$ cat config.mk
export PLATFORM = ihp-sg13g2
export DESIGN_NAME = dsp_fetch_unit
export DESIGN_NICKNAME = d
export VERILOG_FILES = /design/src/rtl/dsp_fetch_unit.sv
export SDC_FILE = /design/constraint.sdc
export NUM_CORES = 1
export LEC_CHECK = 0
export ABC_CLOCK_PERIOD_IN_PS = 1030
export CORE_MARGIN = 20
export CORE_UTILIZATION = 56
export CTS_CLUSTER_SIZE = 7
export DETAILED_ROUTE_END_ITERATION = 12
export DONT_BUFFER_PORTS = 1
export GPL_ROUTABILITY_DRIVEN = 0
export GPL_TIMING_DRIVEN = 0
export PLACE_DENSITY = 0.87
export SKIP_LAST_GASP = 1
export SLEW_MARGIN = 10
export SYNTH_ARGS = -nofsm -noshare
export SYNTH_HDL_FRONTEND = slang
export SYNTH_SLANG_ARGS = --single-unit
$ cat constraint.sdc
create_clock -name clk -period 1.03 [get_ports clk]
set_clock_uncertainty 0.05 [all_clocks]
set_input_delay 0.1545 -clock clk [delete_from_list [all_inputs] [get_ports clk]]
set_output_delay 0.1545 -clock clk [all_outputs]
set_load 0.05 [all_outputs]
$ cat src/rtl/dsp_fetch_unit.sv
`default_nettype none
// ============================================================================
// Module      : dsp_fetch_unit
// Description : Instruction fetch / program-counter unit for the DSP core.
//               It owns the PC and reads instruction words from instruction
//               memory over a req/ack handshake. It issues one instruction at
//               a time to the decoder, which can hold it off with stall.
//               Taken jumps from the branch unit redirect the PC. A jump
//               squashes any instruction that is in flight or being held.
//               halt parks the unit until the next reset.
// Ports       :
//   clk          in   1        core clock, rising edge
//   rst          in   1        synchronous active-high reset
//   jump_flag    in   1        taken jump this cycle (branch unit)
//   jump_addr    in   ADDR_W   jump target, valid with jump_flag
//   stall        in   1        decoder cannot accept instr this cycle
//   halt         in   1        stop fetching, sticky until rst
//   imem_req     out  1        memory read request
//   imem_addr    out  ADDR_W   memory read address, stable while imem_req=1
//   imem_ack     in   1        read data valid
//   imem_data    in   INSTR_W  read data, sampled when imem_ack=1
//   instr        out  INSTR_W  instruction to decoder
//   instr_pc     out  ADDR_W   address of instr
//   instr_valid  out  1        instr/instr_pc valid, held until consumed
//   pc_wrap      out  1        one-cycle pulse after PC wraps all-ones -> 0
//   halted       out  1        unit is parked in HALTED
// Revision    : 1.0  initial release
// ============================================================================
module dsp_fetch_unit #(
    parameter int          ADDR_W   = 10,
    parameter int          INSTR_W  = 16,
    parameter logic [ADDR_W-1:0] RESET_PC = '0
) (
    input  logic               clk,
    input  logic               rst,
    input  logic               jump_flag,
    input  logic [ADDR_W-1:0]  jump_addr,
    input  logic               stall,
    input  logic               halt,
    output logic               imem_req,
    output logic [ADDR_W-1:0]  imem_addr,
    input  logic               imem_ack,
    input  logic [INSTR_W-1:0] imem_data,
    output logic [INSTR_W-1:0] instr,
    output logic [ADDR_W-1:0]  instr_pc,
    output logic               instr_valid,
    output logic               pc_wrap,
    output logic               halted
);

    // ------------------------------------------------------------------
    // State encoding
    // ------------------------------------------------------------------
    localparam logic [1:0] c_ST_START  = 2'd0;
    localparam logic [1:0] c_ST_FETCH  = 2'd1;
    localparam logic [1:0] c_ST_ISSUE  = 2'd2;
    localparam logic [1:0] c_ST_HALTED = 2'd3;

    localparam logic [ADDR_W-1:0] c_PC_ONE  = {{(ADDR_W-1){1'b0}}, 1'b1};
    localparam logic [ADDR_W-1:0] c_PC_ONES = {ADDR_W{1'b1}};

    // ------------------------------------------------------------------
    // Registers
    // ------------------------------------------------------------------
    logic [1:0]         state_q,     state_d;
    logic [ADDR_W-1:0]  pc_q,        pc_d;
    // squash_q: the outstanding request has been overtaken by a jump; its
    // ack is to be thrown away. hold_addr_q keeps the address of that
    // request on imem_addr because the address may not move before ack.
    logic               squash_q,    squash_d;
    logic [ADDR_W-1:0]  hold_addr_q, hold_addr_d;
    // gap_q: an ack was just discarded; keep req low for one cycle so the
    // memory sees a clean new request at the redirected PC.
    logic               gap_q,       gap_d;
    logic [INSTR_W-1:0] instr_q,     instr_d;
    logic [ADDR_W-1:0]  instr_pc_q,  instr_pc_d;
    logic               valid_q,     valid_d;
    logic               wrap_q,      wrap_d;

    logic               w_req;
    logic               w_ack;

    // ------------------------------------------------------------------
    // Memory-side outputs
    // ------------------------------------------------------------------
    assign w_req     = (state_q == c_ST_FETCH) && !gap_q;
    // An ack only counts while a request is actually up; stray acks in
    // START, ISSUE, HALTED or the gap cycle are ignored.
    assign w_ack     = w_req && imem_ack;

    assign imem_req  = w_req;
    assign imem_addr = squash_q ? hold_addr_q : pc_q;

    // ------------------------------------------------------------------
    // Decoder-side outputs
    // ------------------------------------------------------------------
    assign instr       = instr_q;
    assign instr_pc    = instr_pc_q;
    assign instr_valid = valid_q;
    assign pc_wrap     = wrap_q;
    assign halted      = (state_q == c_ST_HALTED);

    // ------------------------------------------------------------------
    // Next-state logic
    // ------------------------------------------------------------------
    always_comb begin
        state_d     = state_q;
        pc_d        = pc_q;
        squash_d    = squash_q;
        hold_addr_d = hold_addr_q;
        gap_d       = 1'b0;
        instr_d     = instr_q;
        instr_pc_d  = instr_pc_q;
        valid_d     = valid_q;
        wrap_d      = 1'b0;

        case (state_q)
            c_ST_START: begin
                if (jump_flag) begin
                    pc_d = jump_addr;
                end
                state_d = c_ST_FETCH;
            end

            c_ST_FETCH: begin
                if (w_ack) begin
                    if (squash_q || jump_flag) begin
                        // Returned word belongs to a path that has been
                        // redirected: drop it and refetch after the gap.
                        squash_d = 1'b0;
                        gap_d    = 1'b1;
                        if (jump_flag) begin
                            pc_d = jump_addr;
                        end
                    end else begin
                        instr_d    = imem_data;
                        instr_pc_d = pc_q;
                        valid_d    = 1'b1;
                        state_d    = c_ST_ISSUE;
                    end
                end else if (jump_flag) begin
                    pc_d = jump_addr;
                    // Only the first jump over a live request captures its
                    // address; later jumps just retarget the PC.
                    if (w_req && !squash_q) begin
                        squash_d    = 1'b1;
                        hold_addr_d = pc_q;
                    end
                end
            end

            c_ST_ISSUE: begin
                if (jump_flag) begin
                    // Held instruction is on the wrong path, stall or not.
                    valid_d = 1'b0;
                    pc_d    = jump_addr;
                    state_d = c_ST_FETCH;
                end else if (!stall) begin
                    valid_d = 1'b0;
                    pc_d    = pc_q + c_PC_ONE;
                    wrap_d  = (pc_q == c_PC_ONES);
                    state_d = c_ST_FETCH;
                end
            end

            c_ST_HALTED: begin
                valid_d = 1'b0;
            end

            default: begin
                state_d = c_ST_START;
            end
        endcase

        // halt overrides jump and stall in every state; any outstanding
        // request is simply abandoned.
        if (halt) begin
            state_d  = c_ST_HALTED;
            valid_d  = 1'b0;
            squash_d = 1'b0;
            gap_d    = 1'b0;
            wrap_d   = 1'b0;
        end
    end

    // ------------------------------------------------------------------
    // Sequential
    // ------------------------------------------------------------------
    always_ff @(posedge clk) begin
        if (rst) begin
            state_q     <= c_ST_START;
            pc_q        <= RESET_PC;
            squash_q    <= 1'b0;
            hold_addr_q <= RESET_PC;
            gap_q       <= 1'b0;
            instr_q     <= '0;
            instr_pc_q  <= '0;
            valid_q     <= 1'b0;
            wrap_q      <= 1'b0;
        end else begin
            state_q     <= state_d;
            pc_q        <= pc_d;
            squash_q    <= squash_d;
            hold_addr_q <= hold_addr_d;
            gap_q       <= gap_d;
            instr_q     <= instr_d;
            instr_pc_q  <= instr_pc_d;
            valid_q     <= valid_d;
            wrap_q      <= wrap_d;
        end
    end

endmodule
`default_nettype wire

==> reports/qor.yml, run 1 <==
synthesis:
  yosysMostFrequentCell: "dfrbpq_1"
  synth_top_area_share_pct: 50.58
  syn-instance-count: 286
  ys_seq_elements: 52
  synthDistinctLibCells: 32
  synth_seq_area_share_pct: 50.58
  synth.area.top_cells: "dfrbpq_1 (51%), nand2_1 (7.1%), nand2_2 (6.5%)"
  ys_warn_count: 1
  ys.flop_type: "dfrbpq_1"
  syn_area_per_cell_um2: 17.61
  synth_common_cells: "dfrbpq_1 (52), nand2_1 (49), a21oi_1 (31), nand2_2 (30), a21oi_2 (16)"
  synth_area_um2: 5037
  synth_top_area_cell: "dfrbpq_1"
die:
  ioPinCount: 72
  dieWidth_um: 134.8
  num_rows: 24
  coreArea_um2: 8578
  dieArea_um2: 18180
  start_util_pct: 58.71
  num_tap_cells: 0
  die_h_um: 134.8
timing:
  fin_crit_sh_pct: 154.1
  final_hold_viol_count: 0
  whs_ns: 0.01821
  period_needed_ns: 1.587
  tightest_slew_ns: 0.5830
  max_clock_freq_mhz: 630.2
  setup_viol: 61
  rsz0062_at_grt: "yes"
  layout_setup_ws_ns: -0.5567
  drv_slew: 0
  relSlewSlack_pct: 76.75
  drv_fanout: 0
placement:
  port_buffers: 0
  dp_cells: 354
  dp_slack_ns: -0.8192
  hpwl_um: 8163
worst_setup_path:
  critPathMaxStageDelay_ns: 0.46
  startpoint_type: "register"
  crit_type: "register to register"
  crit_slowest_cell: "nor3_2"
  cp_max_fo: 8
  crit_path_frequent_cell: "buf_16"
  reg2reg_to: "instr_pc[0]$_SDFFE_PP0P_"
  required_ns: 1.09
  worstSetupPathDepth: 9
  crit_chain: "inv_4 -> nor3_2 -> nand3_1 -> buf_4 -> buf_16 -> buf_16 -> buf_16 -> nand2_2 -> a21oi_2"
  cp_num_buf_inv: 5
  ff2ff_setup_slack_ns: -0.56
  path_delay_family: "simple AND/OR/NAND/NOR gates"
  cp-endpoint: "instr_pc[0]$_SDFFE_PP0P_"
  reg2reg_depth: 9
  crit_path_start: "state_q[0]$_SDFFE_PP0P_"
  cp_data_arrival_time_ns: 1.65
  r2r_start: "state_q[0]$_SDFFE_PP0P_"
  end_kind: "register"
finish:
  final_cell_count_no_fill: 432
  num-fill-cells: 263
  final_util_pct: 83.67
  area_growth_pct: 42.51
  n_antenna_cell: 0
  drive_above_1_share_pct: 38.19
  nets: 462
routing:
  dr.pass1.iters: 4
  drt_wl_total_um: 13670
  drcViolationCount: 0
  wl_per_cell_um: 31.63
  ant_nets: 0
  via_count: 2624
  vias_per_cell: 6.074
  drt_iter0_drc: 232
grt:
  antenna_found_initial: 0
  grt_first_pass_wirelength_um: 18780
  grt_pass1_vias: 2480
  grt_overflow: 0
  grt_max_degree: 9
  track_usage_pct: 9.759
clock_tree:
  htreeDepth: 3
  cts_root_buffer: "buf_4"
  clk_latency_ns: 0.24
  clk_pin_slew_ns: 0.05
  cts_buffers: 9
  cts_tree: "done"
  clock_sinks: 52
  cts_max_path_buffers: 2
status:
  failed_checks: "negative setup slack"
  outcome: "finished, violations left"
pwr:
  vdd_drop_max_mv: 7.845
  switching_share_pct: 20.24
  total_leakage_power_uw: 0.1616
  clockPowerShare_pct: 18.5
  finalPower_uw: 4286
  p_seq_share_pct: 67.7
  p_sw_uw: 867.4
  powerDensity_nw_per_um2: 597.2
  p_comb_share_pct: 13.8
  power.internal_uw: 3419
job:
  cap_violations: 0
hold_path:
  hold_class: "primary input to register"
-- what timing repair did --
item	4_1_cts	5_1_grt
setup buffers	26	22
hold endpoints to repair	19	2
gates cloned	0	0
hold buffers	19	2
pin swaps	23	22
resized for setup	76	42
endpoints found under the setup margin	61	63
-- area by class of cell --
type / count / area [um2] / area share (%)
Clock buffer: 9 / 130.6 / 1.820
Clock inverter: 4 / 21.77 / 0.3033
Tie cell: 52 / 377.4 / 5.258
Multi-Input combinational cell: 209 / 2371 / 33.04
Buffer: 18 / 330.2 / 4.601
Sequential cell: 52 / 2567 / 35.77
Timing Repair Buffer: 83 / 1346 / 18.76
Inverter: 5 / 32.66 / 0.4550
-- kinds of logic after synthesis --
kind of cell / after synthesis / synth area share, %
AO/OA/AOI/OAI: 73 / 15.81
buffers and inverters: 24 / 6.953
flip-flops: 52 / 50.58
multiplexers: 11 / 3.963
other: 1 / 0.1441
AND/OR/NAND/NOR: 125 / 22.55
-- sequential cells by signal, indices dropped and copies added (netlist names) --
name and count:
instr_valid 1, hold_addr_q 10, state_q 2, instr 16, pc_q 10, squash_q 1, instr_pc 10, gap_q 1
pc_wrap 1
-- layout by cell type (no fill, tap or decap), types with 4 or more instances in the layout --
cell,instances
dlygate4sd3_1,21
buf_2,9
dfrbpq_1,41
nor3_2,5
a21oi_1,15
buf_8,14
o21ai_1,11
dfrbpq_2,11
a21oi_2,32
buf_4,15
buf_1,38
nor4_2,4
buf_16,12
nand2_2,49
a22oi_1,6
mux2_2,9
nor2_1,12
a21o_1,6
inv_1,8
nand2_1,30
tiehi,52
nand3_1,4
-- per-layer routing --
layer | vias to the layer above | global-route usage (%) | wire [um]
Metal1 | 1257 | - | -
Metal2 | 1250 | 27.22 | 7338
Metal3 | 114 | 13.43 | 5517
Metal4 | 3 | 0.1845 | 782
Metal5 | - | 0 | 26
-- worst min path at each step --
stage | endpoint | slack (ns) | depth (start not counted) | startpoint
after floorplan | pc_wrap$_SDFF_PP0_ | 0.17 | 1 | stall
after global placement | pc_wrap$_SDFF_PP0_ | 0.18 | 1 | stall
after detailed placement | pc_wrap$_SDFF_PP0_ | 0.18 | 1 | stall
after CTS | squash_q$_SDFFE_PP0P_ | 0.0008 | 2 | jump_flag
after global routing | instr_valid$_SDFFE_PP0P_ | 0.005 | 2 | stall
final | instr_valid$_SDFFE_PP0P_ | 0.02 | 2 | stall
-- per-stage QoR --
step                      cell area [um2]  setup TNS, ns
after detailed placement             5588         -25.53
final                                7178         -20.71
after global routing                 7178         -24.46
after global placement               5465         -13.54
after floorplan                      5465         -7.458
after CTS                            6764         -18.86
-- power groups by stage --
stage | combinational, uW | sequential [uW] | clock [uW]
floorplan | 289 | 2910 | 0
finish | 592 | 2900 | 794
CTS | 502 | 2900 | 791
global route | 623 | 2900 | 865
detailed placement | 356 | 2930 | 0
global placement | 333 | 2930 | 0
(Power assumes the default switching activity.)
==> inputs of run 2 (changes only) <==
==> constraint.sdc (replaced) <==
create_clock -name clk -period 1.03 [get_ports clk]
set_clock_uncertainty 0.05 [all_clocks]
set_input_delay 0.1545 -clock clk [delete_from_list [all_inputs] [get_ports clk]]
set_output_delay 0.1545 -clock clk [all_outputs]
set_load 0.02 [all_outputs]
==> run 2 against run 1 <==
  * Register-to-register slack improved by 0.22 ns
  * Clock power fell by 0.8%
  * Setup slack improved by 0.22 ns
  * Die area did not move
  * Total power fell by 3.1%
  * Final cell count fell by 4.6%
  * Highest routed layer unchanged
  * Non-clock buffer count fell by 20
  * Critical endpoint is now instr[8]$_SDFFE_PP0P_
  * The run still ends with negative setup slack unresolved
  * Routed wire length fell by 11%
  * Critical path depth did not move
  * Maximum frequency rose by 16%
  * Sequential share of layout area rose by 1.6 points
  * Clock-buffer cell count did not move
==> reports/qor.yml, run 2 (synthesis gave the netlist of run 1 again) <==
timing:
  tightest_slew_ns: 0.3882  # -0.1948 ns
  drv_fanout: 0  # unchanged
  whs_ns: 0.01217  # -0.006032 ns
  layout_setup_ws_ns: -0.3330  # +0.2237 ns
  rsz0062_at_grt: "yes"
  setup_viol: 51  # -16%
  relSlewSlack_pct: 84.52  # +7.8 points
  drv_slew: 0  # unchanged
  final_hold_viol_count: 0  # unchanged
  max_clock_freq_mhz: 733.7  # +16%
  setup_tns_ns: -11.65  # +9.060 ns
  fin_crit_sh_pct: 132.3  # -22 points
  period_needed_ns: 1.363  # -0.2237 ns
routing:
  wl_metal2_um: 6523  # -11%
  wl_metal4_um: 717  # -8.3%
  dr.pass1.iters: 4  # unchanged
  drcViolationCount: 0  # unchanged
  metal3_wirelength_um: 4896  # -11%
  wl_per_cell_um: 29.54  # -6.6%
  drt_wl_total_um: 12170  # -11%
  vias_per_cell: 6.087  # +0.22%
  via_count: 2508  # -4.4%
  drt_iter0_drc: 147  # -37%
  ant_nets: 0  # unchanged
finish:
  drive_above_1_share_pct: 38.59  # +0.40 points
  nets: 442  # -4.3%
  largest_reg_flops: 16  # unchanged
  area_growth_pct: 36.13
  mostFrequentLayoutCells: "nand2_2 (52), tiehi (52), dfrbpq_1 (43)"
  design_area_um2: 6857  # -4.5%
  n_antenna_cell: 0  # unchanged
  final_cell_count_no_fill: 412  # -4.6%
die:
  die_h_um: 134.8  # unchanged
  dieArea_um2: 18180  # unchanged
  start_util_pct: 58.71  # unchanged
  coreArea_um2: 8578  # unchanged
  ioPinCount: 72  # unchanged
  dieWidth_um: 134.8  # unchanged
  num_tap_cells: 0  # unchanged
  num_rows: 24  # unchanged
grt:
  metal4_usage_pct: 0  # -0.18 points
  grt_max_degree: 9  # unchanged
  grt_overflow: 0  # unchanged
  use_metal3_pct: 12.60  # -0.83 points
  grt_pass1_vias: 2404  # -3.1%
  grt.busiest_layer: "Metal2"
  antenna_found_initial: 0  # unchanged
  grt_first_pass_wirelength_um: 17140  # -8.8%
  track_usage_pct: 8.742  # -1.0 points
  metal2_usage_pct: 23.79  # -3.4 points
worst_setup_path:
  cp_data_arrival_time_ns: 1.42  # -0.23 ns
  cp_max_fo: 8  # unchanged
  crit_type: "register to register"
  end_kind: "register"
  crit_slowest_cell: "nor3_2"
  crit_path_frequent_cell: "buf_16"
  startpoint_type: "register"
  crit_chain: "inv_4 -> nor3_2 -> nand3_1 -> buf_4 -> buf_16 -> buf_16 -> buf_16 -> nand2_2 -> a21oi_2"
  required_ns: 1.09  # about the same
  critPathMaxStageDelay_ns: 0.32  # -0.14 ns
hold_path:
  hold_class: "primary input to register"
clock_tree:
  clk_pin_slew_ns: 0.06  # about the same
  cts_buffers: 9  # unchanged
  htreeDepth: 3  # unchanged
  clk_latency_ns: 0.24  # about the same
  cts_root_buffer: "buf_4"
  cts_max_path_buffers: 2  # unchanged
  cts_tree: "done"
  clock_sinks: 52  # unchanged
status:
  outcome: "finished, violations left"
  failed_checks: "negative setup slack"
job:
  cap_violations: 0  # unchanged
pwr:
  vdd_drop_max_mv: 6.945  # -11%
  total_leakage_power_uw: 0.1702  # +5.3%
  powerDensity_nw_per_um2: 605.7  # +1.4%
placement:
  place_area_um2: 5534  # -0.97%
  hpwl_um: 8323  # +2.0%
  port_buffers: 0  # unchanged
  dp_cells: 354  # unchanged
## run 2: stage by stage
step / utilization (%) / worst slack (ns) / power [uW]
after floorplan: - / -0.06192 / 3132
after global placement: 63.07 / -0.2084 / 3194
after detailed placement: 64.51 / -0.6773 / 3222
after CTS: 76.48 / -0.3290 / 4108
after global routing: 79.93 / -0.4198 / 4274
final: 79.93 / -0.3330 / 4153
## run 2: cell type report
| cell class | instances | area (um2) |
|---|---|---|
| Buffer | 17 | 306.6 |
| Clock buffer | 9 | 130.6 |
| Clock inverter | 4 | 21.77 |
| Fill cell | 308 | 1722 |
| Inverter | 5 | 32.66 |
| Multi-Input combinational cell | 209 | 2375 |
| Sequential cell | 52 | 2564 |
| Tie cell | 52 | 377.4 |
| Timing Repair Buffer | 64 | 1049 |
## run 2: what timing repair did
item / 4_1_cts / 5_1_grt
setup buffers: 23 / 5
hold endpoints to repair: 21 / 0
setup endpoints to repair: 58 / 63
gates resized for setup: 66 / 56
hold buffers: 20 / 0
pin swaps: 21 / 23
## run 2: final timing paths
| kind | startpoint | to | slack (ns) | cells after the start |
|---|---|---|---|---|
| min reg2reg | hold_addr_q[6]$_SDFFE_PP0P_ | hold_addr_q[6]$_SDFFE_PP0P_ | 0.26 | 2 |
| min | stall | instr_valid$_SDFFE_PP0P_ | 0.01 | 2 |
| max | state_q[0]$_SDFFE_PP0P_ | instr[8]$_SDFFE_PP0P_ | -0.33 | 9 |
| max reg2reg | state_q[0]$_SDFFE_PP0P_ | instr[8]$_SDFFE_PP0P_ | -0.33 | 9 |
## run 2: where the power goes
| group | switching (uW) | internal (uW) |
|---|---|---|
| clock | 453 | 334 |
| combinational | 246 | 236 |
| sequential | 76.4 | 2810 |
## run 2: critical path, delay by kind of cell (launching register included)
kind	cells	cell delay (ns)
DFF	1	0.21
buffers and inverters	5	0.39
AOI/OAI and AO/OA	1	0.05
and+or+nand+nor	3	0.53
## run 2: layer usage
layer	vias to the layer above	part of all wire [%]
Metal5	-	0.28
Metal2	1163	54
Metal1	1218	-
Metal4	2	5.9
Metal3	125	40
==> inputs of run 3 (changes only) <==
--- a/config.mk
+++ b/config.mk
@@ -13,7 +13,9 @@
 export DONT_BUFFER_PORTS = 1
 export GPL_ROUTABILITY_DRIVEN = 0
 export GPL_TIMING_DRIVEN = 0
+export HOLD_SLACK_MARGIN = 0.06
 export PLACE_DENSITY = 0.87
+export REMOVE_ABC_BUFFERS = 1
 export SKIP_LAST_GASP = 1
 export SLEW_MARGIN = 10
 export SYNTH_ARGS = -nofsm -noshare
==> run 3 against run 2 <==
  * The run ends with negative hold slack, negative setup slack unresolved
  * Register-to-register slack improved by 0.08 ns
  * Sequential share of layout area grew 1.0 points
  * Clock power decreased by 1%
  * Flip-flop and latch count unchanged
  * First-iteration DRC count increased by 24%
  * Final area down 2.5%
  * Via count down 5.4%
==> reports/qor.yml, run 3 (synthesis gave the netlist of run 1 again) <==
pwr:
  vdd_drop_max_mv: 5.854  # -16%
  powerDensity_nw_per_um2: 612.3  # +1.1%
  finalPower_uw: 4093  # -1.4%
  total_leakage_power_uw: 0.1772  # +4.2%
timing:
  max_clock_freq_mhz: 777.8  # +6.0%
  drv_fanout: 0  # unchanged
  period_needed_ns: 1.286  # -0.07734 ns
  whs_ns: -0.08482  # -0.09699 ns
  layout_setup_ws_ns: -0.2556  # +0.07734 ns
  tightest_slew_ns: 0.3609  # -0.02724 ns
  rsz0062_at_grt: "yes"
  relSlewSlack_pct: 85.61  # +1.1 points
  setup_viol: 49  # -3.9%
  setup_tns_ns: -8.958  # +2.697 ns
  drv_slew: 0  # unchanged
  fin_crit_sh_pct: 124.8  # -7.5 points
  final_hold_viol_count: 45  # +45
job:
  cap_violations: 0  # unchanged
grt:
  grt_pass1_vias: 2338  # -2.7%
  grt_first_pass_wirelength_um: 16630  # -2.9%
  track_usage_pct: 8.429  # -0.31 points
  grt_max_degree: 51  # +42
  grt_overflow: 0  # unchanged
  antenna_found_initial: 0  # unchanged
die:
  die_h_um: 134.8  # unchanged
  num_tap_cells: 0  # unchanged
  coreArea_um2: 8578  # unchanged
  ioPinCount: 72  # unchanged
  num_rows: 24  # unchanged
  start_util_pct: 58.71  # unchanged
  dieArea_um2: 18180  # unchanged
  dieWidth_um: 134.8  # unchanged
finish:
  final_common_cell: "nand2_2"
  nets: 429  # -2.9%
  design_area_um2: 6684  # -2.5%
  drive_above_1_share_pct: 47.62  # +9.0 points
  mostFrequentLayoutCells: "nand2_2 (68), tiehi (52), dfrbpq_1 (41)"
  final_cell_count_no_fill: 399  # -3.2%
  area_growth_pct: 32.71
  largest_reg_flops: 16  # unchanged
  n_antenna_cell: 0  # unchanged
  num-fill-cells: 309  # +0.32%
worst_setup_path:
  startpoint_type: "register"
  end_kind: "register"
  cp_data_arrival_time_ns: 1.35  # -0.07 ns
  required_ns: 1.09  # about the same
  cp_max_fo: 8  # unchanged
  crit_type: "register to register"
hold_path:
  hold_class: "primary input to register"
routing:
  wl_per_cell_um: 29.30  # -0.82%
  vias_per_cell: 5.945  # -2.3%
  ant_nets: 0  # unchanged
  drt_iter0_drc: 183  # +24%
  via_count: 2372  # -5.4%
  drt_wl_total_um: 11690  # -4.0%
  dr.pass1.iters: 4  # unchanged
  drcViolationCount: 0  # unchanged
clock_tree:
  cts_max_path_buffers: 2  # unchanged
  clk_pin_slew_ns: 0.05  # about the same
  clk_latency_ns: 0.23  # about the same
  clock_sinks: 52  # unchanged
  cts_buffers: 9  # unchanged
  cts_root_buffer: "buf_4"
  htreeDepth: 3  # unchanged
  cts_tree: "done"
placement:
  place_area_um2: 5220  # -5.7%
  port_buffers: 0  # unchanged
  hpwl_um: 7520  # -9.6%
  dp_cells: 336  # -5.1%
  dp_slack_ns: -0.5469  # +0.1303 ns
status:
  outcome: "finished, violations left"
  failed_checks: "negative hold slack, negative setup slack"
run 3: cell types whose count changed in the layout (fill, tap and decap cells not counted), sizes merged:
cell / previous run / this run
buf: 69 / 71
dlygate4sd3: 20 / 6
dlygate4sd1: 1 / 0
run 3: power by group:
part / switching [uW] / internal (uW)
clock network: 443 / 334
logic: 233 / 215
registers: 58.7 / 2810
total: 735 / 3360
run 3: what timing repair did:
action,CTS,global route
hold buffers,5,1
pin swaps,35,52
gates resized for setup,95,71
hold endpoints to repair,52,48
setup buffers,39,8
setup endpoints to repair,61,60
run 3: critical path, cell delays in order, from the launching register on:
cell and delay (ns):
dfrbpq_2 0.21, inv_4 0.03, nor3_2 0.30, and3_2 0.26, buf_8 0.10, buf_16 0.08
nand2_2 0.05, a21oi_2 0.08
run 3: final timing paths:
check                              start                     endpoint  slack [ns]  depth (start not counted)
max reg2reg      state_q[0]$_SDFFE_PP0P_     instr_pc[1]$_SDFFE_PP0P_       -0.26                          7
min reg2reg  hold_addr_q[1]$_SDFFE_PP0P_  hold_addr_q[1]$_SDFFE_PP0P_        0.25                          2
max              state_q[0]$_SDFFE_PP0P_     instr_pc[1]$_SDFFE_PP0P_       -0.26                          7
min                                  rst  hold_addr_q[1]$_SDFFE_PP0P_       -0.08                          1
run 3: layer usage:
metal   up-vias  GRT usage, %  routed length, um
Metal1     1195             -                  -
Metal3       98         12.93               4987
Metal2     1079         21.58               5999
Metal4        0        0.3162                703
Metal5        -             0                  0
run 3: cell type report:
cell class / count / area, um2 / area share, %
repair buffers: 68 / 1080 / 16.15
clock inverters: 4 / 21.77 / 0.3257
clock buffers: 9 / 130.6 / 1.954
flip-flops and latches: 52 / 2567 / 38.41
multi-input cells: 209 / 2475 / 37.03
tie cells: 52 / 377.4 / 5.646
inverters: 5 / 32.66 / 0.4886
run 3: through the flow:
step | util, % | hold slack, ns
CTS | 72.95 | -0.07132
global placement | 59.33 | 0.1747
floorplan | - | 0.1544
finish | 77.92 | -0.08482
global route | 77.92 | -0.09369
detailed placement | 60.85 | 0.1782
